File: config.mk
export PLATFORM = ihp-sg13g2
export DESIGN_NAME = pipeline_hazard_ctrl
export DESIGN_NICKNAME = d
export VERILOG_FILES = /design/src/rtl/pipeline_hazard_ctrl.sv
export SDC_FILE = /design/constraint.sdc
export NUM_CORES = 1
export LEC_CHECK = 0
export ABC_AREA = 1
export CAP_MARGIN = 20
export CORE_UTILIZATION = 35
export DETAILED_ROUTE_END_ITERATION = 10
export DONT_BUFFER_PORTS = 1
export PLACE_DENSITY_LB_ADDON = 0.12
export SLEW_MARGIN = 20
export SYNTH_ARGS = -nofsm -noshare
export SYNTH_HDL_FRONTEND = slang
export SYNTH_SLANG_ARGS = --single-unit
File: constraint.sdc
create_clock -name clk -period 0.8 [get_ports clk]
set_input_delay 0 -clock clk [delete_from_list [all_inputs] [get_ports clk]]
set_output_delay 0 -clock clk [all_outputs]
set_load 0.01 [all_outputs]
File: src/rtl/pipeline_hazard_ctrl.sv
// Stall/flush sequencer for the 5-stage rv32i pipeline: merges memory waits, load-use and branch redirects.
// Optional perf counters are built only when HAZARD_PERF_EN is defined.
module pipeline_hazard_ctrl #(
  parameter int REG_AW = 5,
  parameter int CNT_W  = 32
) (
  input  logic              clk,
  input  logic              rst,
  input  logic              imem_read,
  input  logic              imem_resp,
  input  logic              dmem_req,
  input  logic              dmem_resp,
  input  logic [REG_AW-1:0] id_rs1_addr,
  input  logic [REG_AW-1:0] id_rs2_addr,
  input  logic              id_uses_rs1,
  input  logic              id_uses_rs2,
  input  logic [REG_AW-1:0] ex_rd,
  input  logic              ex_mem_read,
  input  logic              ex_br_taken,
  output logic              load_pc,
  output logic              load_if_id,
  output logic              load_id_ex,
  output logic              load_ex_mem,
  output logic              load_mem_wb,
  output logic              flush_if_id,
  output logic              flush_id_ex,
  output logic              stalled,
  output logic [CNT_W-1:0]  stall_cycles,
  output logic [CNT_W-1:0]  bubble_cnt,
  output logic [CNT_W-1:0]  flush_cnt
);

  typedef enum logic {ST_RUN, ST_WAIT} state_t;

  state_t state_q, state_d;
  logic   i_done_q, i_done_d;
  logic   d_done_q, d_done_d;

  logic i_ok, d_ok, mem_stall;
  logic i_hit, d_hit;
  logic rs1_hit, rs2_hit, load_use;
  logic br_sel, lu_sel;

  // A response only counts when its request is actually pending.
  assign i_hit = imem_read & imem_resp;
  assign d_hit = dmem_req & dmem_resp;

  assign i_ok      = ~imem_read | imem_resp | i_done_q;
  assign d_ok      = ~dmem_req  | dmem_resp | d_done_q;
  assign mem_stall = ~(i_ok & d_ok);

  assign rs1_hit  = id_uses_rs1 & (id_rs1_addr == ex_rd);
  assign rs2_hit  = id_uses_rs2 & (id_rs2_addr == ex_rd);
  assign load_use = ex_mem_read & (ex_rd != '0) & (rs1_hit | rs2_hit);

  assign br_sel = ~rst & ~mem_stall & ex_br_taken;
  assign lu_sel = ~rst & ~mem_stall & ~ex_br_taken & load_use;

  always_ff @(posedge clk or posedge rst) begin
    if (rst) begin
      state_q  <= ST_RUN;
      i_done_q <= 1'b0;
      d_done_q <= 1'b0;
    end else begin
      state_q  <= state_d;
      i_done_q <= i_done_d;
      d_done_q <= d_done_d;
    end
  end

  always_comb begin
    state_d  = state_q;
    i_done_d = i_done_q;
    d_done_d = d_done_q;
    case (state_q)
      ST_RUN: begin
        i_done_d = 1'b0;
        d_done_d = 1'b0;
        if (mem_stall) begin
          state_d  = ST_WAIT;
          i_done_d = i_hit;
          d_done_d = d_hit;
        end
      end
      ST_WAIT: begin
        if (mem_stall) begin
          i_done_d = i_done_q | i_hit;
          d_done_d = d_done_q | d_hit;
        end else begin
          // Release cycle: the pipeline advances now, so any request still high next cycle is new.
          state_d  = ST_RUN;
          i_done_d = 1'b0;
          d_done_d = 1'b0;
        end
      end
      default: begin
        state_d  = ST_RUN;
        i_done_d = 1'b0;
        d_done_d = 1'b0;
      end
    endcase
  end

  always_comb begin
    load_pc     = 1'b0;
    load_if_id  = 1'b0;
    load_id_ex  = 1'b0;
    load_ex_mem = 1'b0;
    load_mem_wb = 1'b0;
    flush_if_id = 1'b0;
    flush_id_ex = 1'b0;
    stalled     = 1'b0;
    if (!rst) begin
      if (mem_stall) begin
        stalled = 1'b1;
      end else if (ex_br_taken) begin
        load_pc     = 1'b1;
        load_if_id  = 1'b1;
        load_id_ex  = 1'b1;
        load_ex_mem = 1'b1;
        load_mem_wb = 1'b1;
        flush_if_id = 1'b1;
        flush_id_ex = 1'b1;
      end else if (load_use) begin
        // Hold PC and IF/ID, push a bubble into EX.
        load_id_ex  = 1'b1;
        flush_id_ex = 1'b1;
        load_ex_mem = 1'b1;
        load_mem_wb = 1'b1;
      end else begin
        load_pc     = 1'b1;
        load_if_id  = 1'b1;
        load_id_ex  = 1'b1;
        load_ex_mem = 1'b1;
        load_mem_wb = 1'b1;
      end
    end
  end

`ifdef HAZARD_PERF_EN
  logic [CNT_W-1:0] stall_q, stall_d;
  logic [CNT_W-1:0] bubble_q, bubble_d;
  logic [CNT_W-1:0] flush_q, flush_d;

  function automatic logic [CNT_W-1:0] sat_inc(input logic [CNT_W-1:0] v, input logic en);
    if (en && (v != '1)) sat_inc = v + 1'b1;
    else                 sat_inc = v;
  endfunction

  always_comb begin
    stall_d  = sat_inc(stall_q, stalled);
    bubble_d = sat_inc(bubble_q, lu_sel);
    flush_d  = sat_inc(flush_q, br_sel);
  end

  always_ff @(posedge clk or posedge rst) begin
    if (rst) begin
      stall_q  <= '0;
      bubble_q <= '0;
      flush_q  <= '0;
    end else begin
      stall_q  <= stall_d;
      bubble_q <= bubble_d;
      flush_q  <= flush_d;
    end
  end

  assign stall_cycles = stall_q;
  assign bubble_cnt   = bubble_q;
  assign flush_cnt    = flush_q;
`else
  logic unused_sel;
  assign unused_sel   = br_sel ^ lu_sel;
  assign stall_cycles = '0;
  assign bubble_cnt   = '0;
  assign flush_cnt    = '0;
`endif

endmodule

# Word level (Yosys, flattened, before mapping)
# Index checks and enable logic that the tools add are counted.
word_totals:
  regBits: 3
  in_bits: 25
  output_inout_bits: 104
  word_cells: 44
classes:
  eq_ne: 2
  n_mux: 21
  n_bitwise: 17
  n_reduce_logical: 1
ops:
  columns: ["op", "n"]
  rows:
  - ["$mux 1", 19]
  - ["$eq 5x5->1", 2]
  - ["$and 1x1->1", 7]
  - ["$or 1x1->1", 7]
  - ["$reduce_bool 5->1", 1]
  - ["$pmux 1 s2", 2]
  - ["$not 1->1", 3]

# Depth between registers and ports, before layout
# Gate-level depths: netlist (run 1).
depth:
  ltp_word: 8
  ltp_mapped: 10
  depth_no_buf: 9

# Least setup slack after synthesis (run 1)
# OpenSTA, ideal clock, no wires.
synth_path:
  path_kind: "reg2out"
  start: "register i_done_q"
  end: "output load_pc"
  arrival_ns: 0.654
  required_time_ns: 0.800
  path_slack_ns: 0.146
  stages_incl_launch_ff: 8
  path_buffers: 1
  path_cell_list: "dfrbpq_1 -> inv_1 -> nand3b_1 -> nand2_2 -> nor2_2 -> nand2_2 -> nand2_2 -> buf_1"
synth_via:
  elab_chain_len: 4
synth_lines:
  columns: ["item", "line_no", "rtl"]
  rows:
  - ["start: declaration", "36", "logic i_done_q, i_done_d;"]
  - ["start signal: assignment", "66", "i_done_q <= i_done_d;"]
  - ["$or 1x1->1", "48", "assign i_ok = ~imem_read | imem_resp | i_done_q;"]
  - ["$and 1x1->1", "50", "assign mem_stall = ~(i_ok & d_ok);"]
  - ["$mux 1 (2 in series)", null, null]
  - ["end: declaration", "20", "output logic load_pc,"]
# Every way passes these cells.

# Worst setup path in the final report (run 1)
layout_path:
  start: "register i_done_q"
  end: "output load_ex_mem"
layout_via:
  elab_chain_len: 4
layout_lines:
  columns: ["item", "line_no", "rtl"]
  rows:
  - ["$or 1x1->1", "48", null]
  - ["$and 1x1->1", "50", null]
  - ["$mux 1", "114", "if (mem_stall) begin"]
  - ["$mux 1", "113", "if (!rst) begin"]
  - ["end: declaration", "23", "output logic load_ex_mem,"]
# Every way passes these cells.

==> flow_summary_export.csv, run 1 <==
group,metric,value,unit
timing,rsz_0062_raised_after_global_routing,"yes",
cts,clock_buffer_count_from_cts,3,
cts,cts_root_buffer,"sg13g2_buf_2",
critical_path,worst-endpoint-arrival,0.75,ns
critical_path,crit_cells,5,
worst_hold_path,worst_hold_path_type,"primary input to register",
power_and_ir_drop,static-leakage-power,141,nW
route,routed_wl,3.81,mm
route,post_drt_wl_per_cell,22.8,um
synth,yosys_warnings,1,
floorplanning,initial_core_util,36.8,%
critical_path,critPathLaunch,"i_done_q$_DFF_PP0_",
route,detail_route.drc_violations,0,
global_routing,initial_antenna_violation_count,0,
timing,fmax,1.33,GHz
placement,globalplace.congestion,0.593,
floorplanning,floorplan.die_area,0.00961,sq mm
synth,syn_area,0.00139,sq mm
critical_path,cpPeakStageDelay,0.19,ns
timing,worst_case_clock_skew,0.00280,ns
critical_path,timing.critical_path.buf_inv,2,
critical_path,worstPathMaxFanout,4,
power_and_ir_drop,pwr_density_cell,375,mW/mm^2
route,route.antenna.remaining_nets,0,
run_status,outcome,"completed",
synth,synth.avg_cell_area,8.58,sq um
finish,final_area,0.00147,sq mm
cts,tritoncts_clock_tree,"built",
finish,area_delta_synth_final,6.01,%
timing,pins_over_their_fanout_limit,0,
synth,synth_top_area_share,51.7,%
critical_path,cpMaxStageDelayCell,"sg13g2_dfrbpq_2",
finish,share_of_the_core_filled_with_cells_in_the_final_layout,39.0,%
route,initialDrtViolationCount,10,
floorplanning,io-pin-count,129,
finish,insertedDiodeCount,0,
cts,cts_post_setup_buffers_inserted,0,
placement,place_area,0.00137,sq mm
cts,worst_setup_hold_path_clk_slew,0.03,ns
synth,netlist_top_cells_area,"sg13g2_buf_1 (52%), sg13g2_dfrbpq_1 (11%), sg13g2_nand2_1 (7.3%)",
critical_path,top_cell_family_by_delay_on_the_critical_path,"simple AND/OR/NAND/NOR gates",
finish,fin_nets,193,
floorplanning,fp.dieH,98.0,um
floorplanning,dieWidth,98.0,um
timing,holdWs,0.00568,ns
floorplanning,floorplan.rows,16,
timing,final.setup.worst_slack,0.0457,ns
timing,fin_tns_setup,0,ns
cts,clock_tree.buffer_depth,2,
placement,placed_cells_incl_taps,159,
power_and_ir_drop,vdd.ir_drop.worst,0.00145,V
timing,slew_violations,0,
timing,min_period,0.754,ns
finish,final-instance-count-excl-fill,167,
global_routing,groute.usage.overall,5.08,%
placement,post-place-ws,0.174,ns
synth,yosys.area.top_type,"sg13g2_buf_1",
critical_path,cp.required,0.80,ns
route,via_count,514,
timing,timing.final.hold_violations,0,
cts,insertion_delay,0.14,ns
critical_path,cp-start-kind,"register",
critical_path,worstRegToRegCells,5,
synth,synthCells,162,
synth,seq_area_frac_synth,10.6,%
critical_path,setup.reg_to_reg.worst_slack,0.17,ns
critical_path,timing.critical_path.to_type,"primary output",
run,drv_cap,0,
finish,final_layout_size_suffix_gt1_share,10.2,%
timing,min_period_over_period,94.3,%
critical_path,critical_path.reg2reg.endpoint,"d_done_q$_DFF_PP0_",
global_routing,first_global_vias,606,
timing,slew-limit-headroom,94.3,%
global_routing,overflow,0,
cts,tritoncts_num_sinks,3,
synth,synth.distinct_cells,17,
critical_path,crit_path_end,"load_ex_mem",
global_routing,grt_max_degree,5,
synth,synth_common_cells,"sg13g2_buf_1 (99), sg13g2_nand2_1 (14), sg13g2_inv_1 (9)",
global_routing,wire_length_of_the_first_global_routing_pass,4.91,mm
placement,dpl.hpwl,3.55,mm
route,vias_per_cell,3.08,
timing,timing.final.setup_violations,0,
floorplanning,floorplan.core_area,0.00377,sq mm
timing,tightestPinTransition,0.143,ns
power_and_ir_drop,p_total,0.553,mW
route,drt_first_pass_iters,3,
synth,synth_seq_cells,3,
placement,portBuffers,0,
synth,synthFlopType,"sg13g2_dfrbpq_1",
critical_path,worstPathCellList,"inv_1 > nand3b_1 > nand2_2 > nor2_2 > buf_1",
floorplanning,tapcell.inserted,0,
cts,htree_num_levels,1,
synth,synth.most_common_cell,"sg13g2_buf_1",
critical_path,crit-reg2reg-launch,"i_done_q$_DFF_PP0_",
critical_path,critical_path_class,"register to primary output",
## kinds of logic after synthesis
group,Yosys count,share of synthesized area [%]
buf+inv,110,56.5
simple gates,40,25.2
xor+xnor,5,5.22
compound gates,3,1.96
flops,3,10.6
other cells,1,0.522
## cells in the final DEF (no fill, tap or decap)
| cell type | netlist | layout |
|---|---|---|
| sg13g2_a21oi_1 | 3 | 3 |
| sg13g2_buf_1 | 99 | 1 |
| sg13g2_buf_2 | 0 | 3 |
| sg13g2_dfrbpq_1 | 3 | 2 |
| sg13g2_dfrbpq_2 | 0 | 1 |
| sg13g2_dlygate4sd3_1 | 0 | 4 |
| sg13g2_inv_1 | 9 | 9 |
| sg13g2_inv_2 | 1 | 2 |
| sg13g2_inv_4 | 1 | 1 |
| sg13g2_nand2_1 | 14 | 13 |
| sg13g2_nand2_2 | 8 | 9 |
| sg13g2_nand2b_1 | 3 | 3 |
| sg13g2_nand3_1 | 3 | 3 |
| sg13g2_nand3b_1 | 2 | 2 |
| sg13g2_nor2_1 | 7 | 7 |
| sg13g2_nor2_2 | 1 | 1 |
| sg13g2_nor2b_1 | 1 | 1 |
| sg13g2_nor4_1 | 1 | 1 |
| sg13g2_tielo | 1 | 96 |
| sg13g2_xor2_1 | 5 | 5 |
## worst reg2reg max path, stage delays in order (launching register included)
cell,delay [ns]
sg13g2_dfrbpq_2,0.18
sg13g2_inv_1,0.03
sg13g2_nand3b_1,0.09
sg13g2_nand2_2,0.06
sg13g2_inv_1,0.06
sg13g2_a21oi_1,0.07
## how the worst min path moves through the flow
stage / slack [ns] / start / cells past startpoint / endpoint
global placement: 0.05 / rst / 1 / stalled
global route: 0.005 / dmem_req / 2 / state_q$_DFF_PP0_
CTS: 0.004 / dmem_req / 2 / state_q$_DFF_PP0_
floorplan: 0.04 / rst / 1 / stalled
finish: 0.006 / dmem_req / 2 / state_q$_DFF_PP0_
detailed placement: 0.05 / rst / 1 / stalled
## per-layer routing
metal	track usage, %	vias up	routed length [um]
Metal3	7.27	6	1610
Metal5	0	-	0
Metal2	13.4	207	2130
Metal1	-	301	-
Metal4	0.576	0	76
## what timing repair did
action                                 in CTS  in global routing
endpoints found under the hold margin       2                  0
hold buffers                                4                  0
gates resized for setup                     0                  3
setup endpoints to repair                   0                  7
## registers in the layout (all words and copies together) (netlist names)
register	count
d_done_q	1
i_done_q	1
state_q	1
## cell type report
cell class / count / area (sq um)
inverter: 11 / 68.9
multi-input combinational: 48 / 454
fill: 276 / 2300
clock inverter: 1 / 5.44
sequential: 3 / 149
tie: 96 / 697
timing repair buffer: 5 / 72.6
clock buffer: 3 / 27.2
## where the power goes
| part | switching (mW) | internal, mW |
|---|---|---|
| combinational | 0.161 | 0.0474 |
| clock | 0.0492 | 0.0768 |
| sequential | 0.00303 | 0.215 |
| total | 0.214 | 0.339 |
Note: power is estimated with default switching activity, not from simulation.
==> run 2: changes to the inputs <==
--- a/config.mk
+++ b/config.mk
@@ -7,7 +7,9 @@
 export LEC_CHECK = 0
 export ABC_AREA = 1
 export CAP_MARGIN = 20
-export CORE_UTILIZATION = 35
+export CELL_PAD_IN_SITES_DETAIL_PLACEMENT = 0
+export CELL_PAD_IN_SITES_GLOBAL_PLACEMENT = 1
+export CORE_UTILIZATION = 33
 export DETAILED_ROUTE_END_ITERATION = 10
 export DONT_BUFFER_PORTS = 1
 export PLACE_DENSITY_LB_ADDON = 0.12
==> flow_summary_export.csv, run 2 (synthesis gave the netlist of run 1 again) <==
group,metric,value,unit
critical_path,cpPeakStageDelay,0.19,ns
critical_path,crit_top_cell,"sg13g2_nand2_2",
critical_path,cpMaxStageDelayCell,"sg13g2_dfrbpq_1",
finish,fillers,273,
route,vias_per_cell,3.09,
cts,htree_num_levels,1,
finish,insertedDiodeCount,0,
timing,timing.final.hold_violations,0,
finish,share_of_the_core_filled_with_cells_in_the_final_layout,38.2,%
route,routed_wl,3.89,mm
timing,rsz_0062_raised_after_global_routing,"yes",
critical_path,worstRegToRegCells,6,
global_routing,initial_antenna_violation_count,0,
power_and_ir_drop,pwr_density_cell,373,mW/mm^2
power_and_ir_drop,static-leakage-power,150,nW
critical_path,worstPathMaxFanout,4,
power_and_ir_drop,power.share.combinational,38.6,%
timing,pins_over_their_fanout_limit,0,
global_routing,grt_max_degree,5,
route,topRoutingLayerUsed,"Metal4",
power_and_ir_drop,vdd.ir_drop.worst,0.00125,V
floorplanning,dieWidth,99.9,um
cts,worst_setup_hold_path_clk_slew,0.03,ns
route,drt-metal2-wl,2.07,mm
power_and_ir_drop,intPower,0.340,mW
finish,area_delta_synth_final,6.79,%
power_and_ir_drop,power.net_switching,0.213,mW
power_and_ir_drop,clock_power_share,22.2,%
critical_path,timing.critical_path.buf_inv,1,
route,via_count,519,
finish,mostFrequentLayoutCell,"sg13g2_tielo",
critical_path,top_cell_family_by_delay_on_the_critical_path,"simple AND/OR/NAND/NOR gates",
critical_path,critical_path_class,"register to primary output",
power_and_ir_drop,power.switching_fraction,38.5,%
floorplanning,tapcell.inserted,0,
placement,globalplace.congestion,0.608,
global_routing,wire_length_of_the_first_global_routing_pass,4.93,mm
timing,min_period_over_period,94.3,%
cts,clock_buffer_count_from_cts,3,
critical_path,cp-start-kind,"register",
route,metal3RoutedLength,1.81,mm
finish,final_area,0.00148,sq mm
critical_path,critPathLaunch,"i_done_q$_DFF_PP0_",
run,drv_cap,0,
floorplanning,floorplan.rows,16,
cts,tritoncts_clock_tree,"built",
worst_hold_path,worst_hold_path_type,"primary input to primary output",
worst_hold_path,worstHoldPathCells,1,
timing,timing.final.setup_violations,0,
finish,fin_nets,194,
timing,fmax,1.33,GHz
floorplanning,fp.dieH,99.9,um
power_and_ir_drop,seq_power_share,39.2,%
floorplanning,floorplan.die_area,0.00998,sq mm
cts,tritoncts_num_sinks,3,
critical_path,setup.reg_to_reg.worst_slack,0.11,ns
critical_path,worst-endpoint-arrival,0.75,ns
global_routing,groute.usage.overall,4.80,%
floorplanning,floorplan.core_area,0.00389,sq mm
global_routing,overflow,0,
finish,final_layout_size_suffix_gt1_share,10.7,%
finish,layout_top_registers,"d_done_q (1), i_done_q (1), state_q (1)",
worst_hold_path,worstHoldStart,"rst",
floorplanning,initial_core_util,35.7,%
floorplanning,io-pin-count,129,
cts,insertion_delay,0.13,ns
route,drt_first_pass_iters,4,
timing,worst_case_clock_skew,0.000238,ns
timing,slew_violations,0,
route,initialDrtViolationCount,16,
timing,fin_tns_setup,0,ns
route,post_drt_wl_per_cell,23.1,um
run_status,outcome,"completed",
cts,cts_root_buffer,"sg13g2_buf_2",
placement,portBuffers,0,
timing,slew-limit-headroom,94.5,%
critical_path,crit-reg2reg-launch,"i_done_q$_DFF_PP0_",
cts,clock_tree.buffer_depth,2,
route,detailroute.wirelength.metal4,7,um
placement,dpl.hpwl,3.62,mm
worst_hold_path,worstHoldEndpoint,"stalled",
timing,min_period,0.754,ns
critical_path,cp.required,0.80,ns
global_routing,first_global_vias,570,
placement,place_area,0.00137,sq mm
critical_path,timing.critical_path.to_type,"primary output",
finish,most-common-layout-cells,"sg13g2_tielo (96), sg13g2_nand2_1 (13), sg13g2_nand2_2 (9)",
route,detail_route.drc_violations,0,
timing,tightestPinTransition,0.138,ns
critical_path,critical_path.reg2reg.endpoint,"d_done_q$_DFF_PP0_",
route,route.antenna.remaining_nets,0,
critical_path,worstPathCellList,"inv_2 > nand3b_1 > nand2_2 > nor2_2 > nand3_1 > nand2_2",
[run 2: through the flow]
stage / hold slack, ns / std cells / setup WS [ns] / power, mW
floorplan: 0.0376 / 257 / 0.146 / 0.472
global placement: 0.0516 / 159 / 0.186 / 0.390
detailed placement: 0.0496 / 159 / 0.165 / 0.391
CTS: 0.00616 / 167 / 0.0112 / 0.530
global route: 0.0358 / 168 / -0.0340 / 0.601
finish: 0.0332 / 168 / 0.0459 / 0.553
[run 2: final cells by class]
cell class / count / area (sq um) / share of cell area [%]
clock buffer: 3 / 27.2 / 1.83
clock inverter: 1 / 5.44 / 0.367
tie: 96 / 697 / 46.9
multi-input combinational: 48 / 457 / 30.8
inverter: 11 / 70.8 / 4.77
timing repair buffer: 6 / 79.8 / 5.38
sequential: 3 / 147 / 9.90
[run 2: how the worst max path moves through the flow]
stage	end	slack (ns)	depth (start not counted)
after floorplan	load_pc	0.15	7
after global placement	load_mem_wb	0.19	5
after detailed placement	flush_id_ex	0.16	6
after CTS	flush_id_ex	0.01	6
after global routing	flush_id_ex	-0.03	6
final	flush_id_ex	0.05	6
[run 2: timing repair]
action / in CTS / in global routing
hold buffers: 4 / 0
hold endpoints to repair: 2 / 0
setup buffers: 0 / 1
resized for setup: 0 / 4
setup endpoints to repair: 0 / 7
[run 2: metal layers]
metal   vias to the layer above  global-route usage [%]
Metal1                      303                       -
Metal2                      212                    13.0
Metal3                        4                    7.00
Metal4                        0                       0
Metal5                        -                       0
[run 2: power by group through the flow]
stage / registers [mW] / logic, mW / clock network, mW
5_1_grt: 0.218 / 0.244 / 0.138
4_1_cts: 0.217 / 0.186 / 0.128
2_1_floorplan: 0.218 / 0.254 / 0
3_5_place_dp: 0.218 / 0.173 / 0
3_3_place_gp: 0.219 / 0.172 / 0
6_report: 0.217 / 0.213 / 0.123
==> run 3: changes to the inputs <==
--- a/config.mk
+++ b/config.mk
@@ -12,7 +12,7 @@
 export CORE_UTILIZATION = 33
 export DETAILED_ROUTE_END_ITERATION = 10
 export DONT_BUFFER_PORTS = 1
-export PLACE_DENSITY_LB_ADDON = 0.12
+export PLACE_DENSITY_LB_ADDON = 0.2
 export SLEW_MARGIN = 20
 export SYNTH_ARGS = -nofsm -noshare
 export SYNTH_HDL_FRONTEND = slang
==> flow_summary_export.csv, run 3 (synthesis gave the netlist of run 1 again) <==
group,metric,value,unit
power_and_ir_drop,vdd.ir_drop.worst,0.00111,V
timing,timing.final.hold_violations,0,
route,detail_route.drc_violations,0,
route,route.antenna.remaining_nets,0,
floorplanning,initial_core_util,35.7,%
floorplanning,floorplan.core_area,0.00389,sq mm
cts,clock_buffer_count_from_cts,3,
timing,tightestPinTransition,0.141,ns
floorplanning,fp.dieH,99.9,um
floorplanning,floorplan.die_area,0.00998,sq mm
finish,layout_top_registers,"d_done_q (1), i_done_q (1), state_q (1)",
power_and_ir_drop,pwr_density_cell,371,mW/mm^2
timing,worst_case_clock_skew,0.000453,ns
floorplanning,floorplan.rows,16,
cts,worst_setup_hold_path_clk_slew,0.03,ns
run_status,outcome,"completed",
route,routed_wl,3.84,mm
timing,slew_violations,0,
route,via_count,530,
finish,fillers,265,
global_routing,grt_max_degree,5,
critical_path,timing.critical_path.to_type,"primary output",
finish,fin_nets,194,
timing,fmax,1.33,GHz
cts,clock_tree.buffer_depth,2,
critical_path,worst-endpoint-arrival,0.75,ns
placement,portBuffers,0,
finish,final_area,0.00148,sq mm
cts,tritoncts_num_sinks,3,
finish,final_layout_size_suffix_gt1_share,8.93,%
critical_path,cp.required,0.80,ns
floorplanning,tapcell.inserted,0,
cts,htree_num_levels,1,
global_routing,wire_length_of_the_first_global_routing_pass,4.95,mm
timing,pins_over_their_fanout_limit,0,
global_routing,groute.usage.overall,4.73,%
timing,min_period_over_period,94.2,%
timing,min_period,0.753,ns
critical_path,critPathLaunch,"d_done_q$_DFF_PP0_",
critical_path,crit-reg2reg-launch,"d_done_q$_DFF_PP0_",
finish,mostFrequentLayoutCell,"sg13g2_tielo",
finish,most-common-layout-cells,"sg13g2_tielo (96), sg13g2_nand2_1 (14), sg13g2_inv_1 (10)",
global_routing,overflow,0,
timing,rsz_0062_raised_after_global_routing,"yes",
placement,globalplace.congestion,0.577,
power_and_ir_drop,static-leakage-power,152,nW
finish,area_delta_synth_final,6.27,%
timing,slew-limit-headroom,94.4,%
worst_hold_path,worstHoldStart,"imem_read",
cts,insertion_delay,0.13,ns
route,post_drt_wl_per_cell,22.9,um
run,drv_cap,0,
worst_hold_path,worst_hold_path_type,"primary input to register",
route,vias_per_cell,3.15,
cts,cts_root_buffer,"sg13g2_buf_2",
critical_path,cp-start-kind,"register",
placement,dpl.hpwl,3.58,mm
global_routing,first_global_vias,583,
critical_path,worstPathMaxFanout,4,
cts,tritoncts_clock_tree,"built",
route,initialDrtViolationCount,32,
route,drt_first_pass_iters,4,
floorplanning,io-pin-count,129,
timing,timing.final.setup_violations,0,
power_and_ir_drop,p_total,0.548,mW
critical_path,critical_path_class,"register to primary output",
floorplanning,dieWidth,99.9,um
finish,insertedDiodeCount,0,
global_routing,initial_antenna_violation_count,0,
placement,place_area,0.00137,sq mm
## run 3: changes by cell type in the layout (fill, tap and decap cells not counted)
cell and change:
sg13g2_inv_1 +2, sg13g2_inv_2 -2, sg13g2_nand2_1 +1, sg13g2_nand2_2 -1
## run 3: layout make-up
class | instances | area [sq um] | share of cell area (%)
timing repair buffer | 6 | 79.8 | 5.41
clock buffer | 3 | 27.2 | 1.84
sequential | 3 | 147 | 9.95
clock inverter | 1 | 5.44 | 0.369
multi-input combinational | 48 | 454 | 30.7
tie | 96 | 697 | 47.2
inverter | 11 | 67.1 | 4.55
## run 3: worst paths after layout
| path | to | slack, ns | cells past startpoint |
|---|---|---|---|
| max | load_mem_wb | 0.05 | 5 |
| min | state_q$_DFF_PP0_ | 0.02 | 2 |
| min in group asynchronous | d_done_q$_DFF_PP0_ | 0.06 | 1 |
| max in group asynchronous | i_done_q$_DFF_PP0_ | 0.72 | 1 |
| min reg2reg | i_done_q$_DFF_PP0_ | 0.30 | 2 |
| max reg2reg | d_done_q$_DFF_PP0_ | 0.07 | 6 |
## run 3: critical path, stage by stage (launching register included)
cell and delay, ns:
sg13g2_dfrbpq_1 0.18, sg13g2_inv_1 0.03, sg13g2_nand3b_1 0.06, sg13g2_nand2_2 0.06, sg13g2_nor2_2 0.10, sg13g2_buf_1 0.18
## run 3: power by group
part	switching, mW	internal [mW]	total [mW]
registers	0.00279	0.214	0.217
clock network	0.0437	0.0767	0.121
logic	0.162	0.0485	0.211
## run 3: timing repair
item	in CTS	in global routing
hold endpoints to repair	2	0
setup endpoints to repair	0	7
setup buffers	0	1
hold buffers	4	0
gates resized for setup	0	1
## run 3: stage by stage
step                      hold WS [ns]  utilization, %  TNS (ns)  instances  setup slack, ns
after floorplan                 0.0376               -         0        257            0.146
after global placement          0.0478            35.2         0        159            0.203
after CTS                       0.0236            37.7         0        167           0.0361
after global routing            0.0238            38.0   -0.0978        168          -0.0200
final                           0.0243            38.0         0        168           0.0466
after detailed placement        0.0482            35.2         0        159            0.182
## run 3: layer usage
metal	track usage, %	vias to the layer above	wire length (um)
Metal3	7.12	2	1810
Metal1	-	304	-
Metal4	0	0	2
Metal5	0	-	0
Metal2	12.5	224	2030
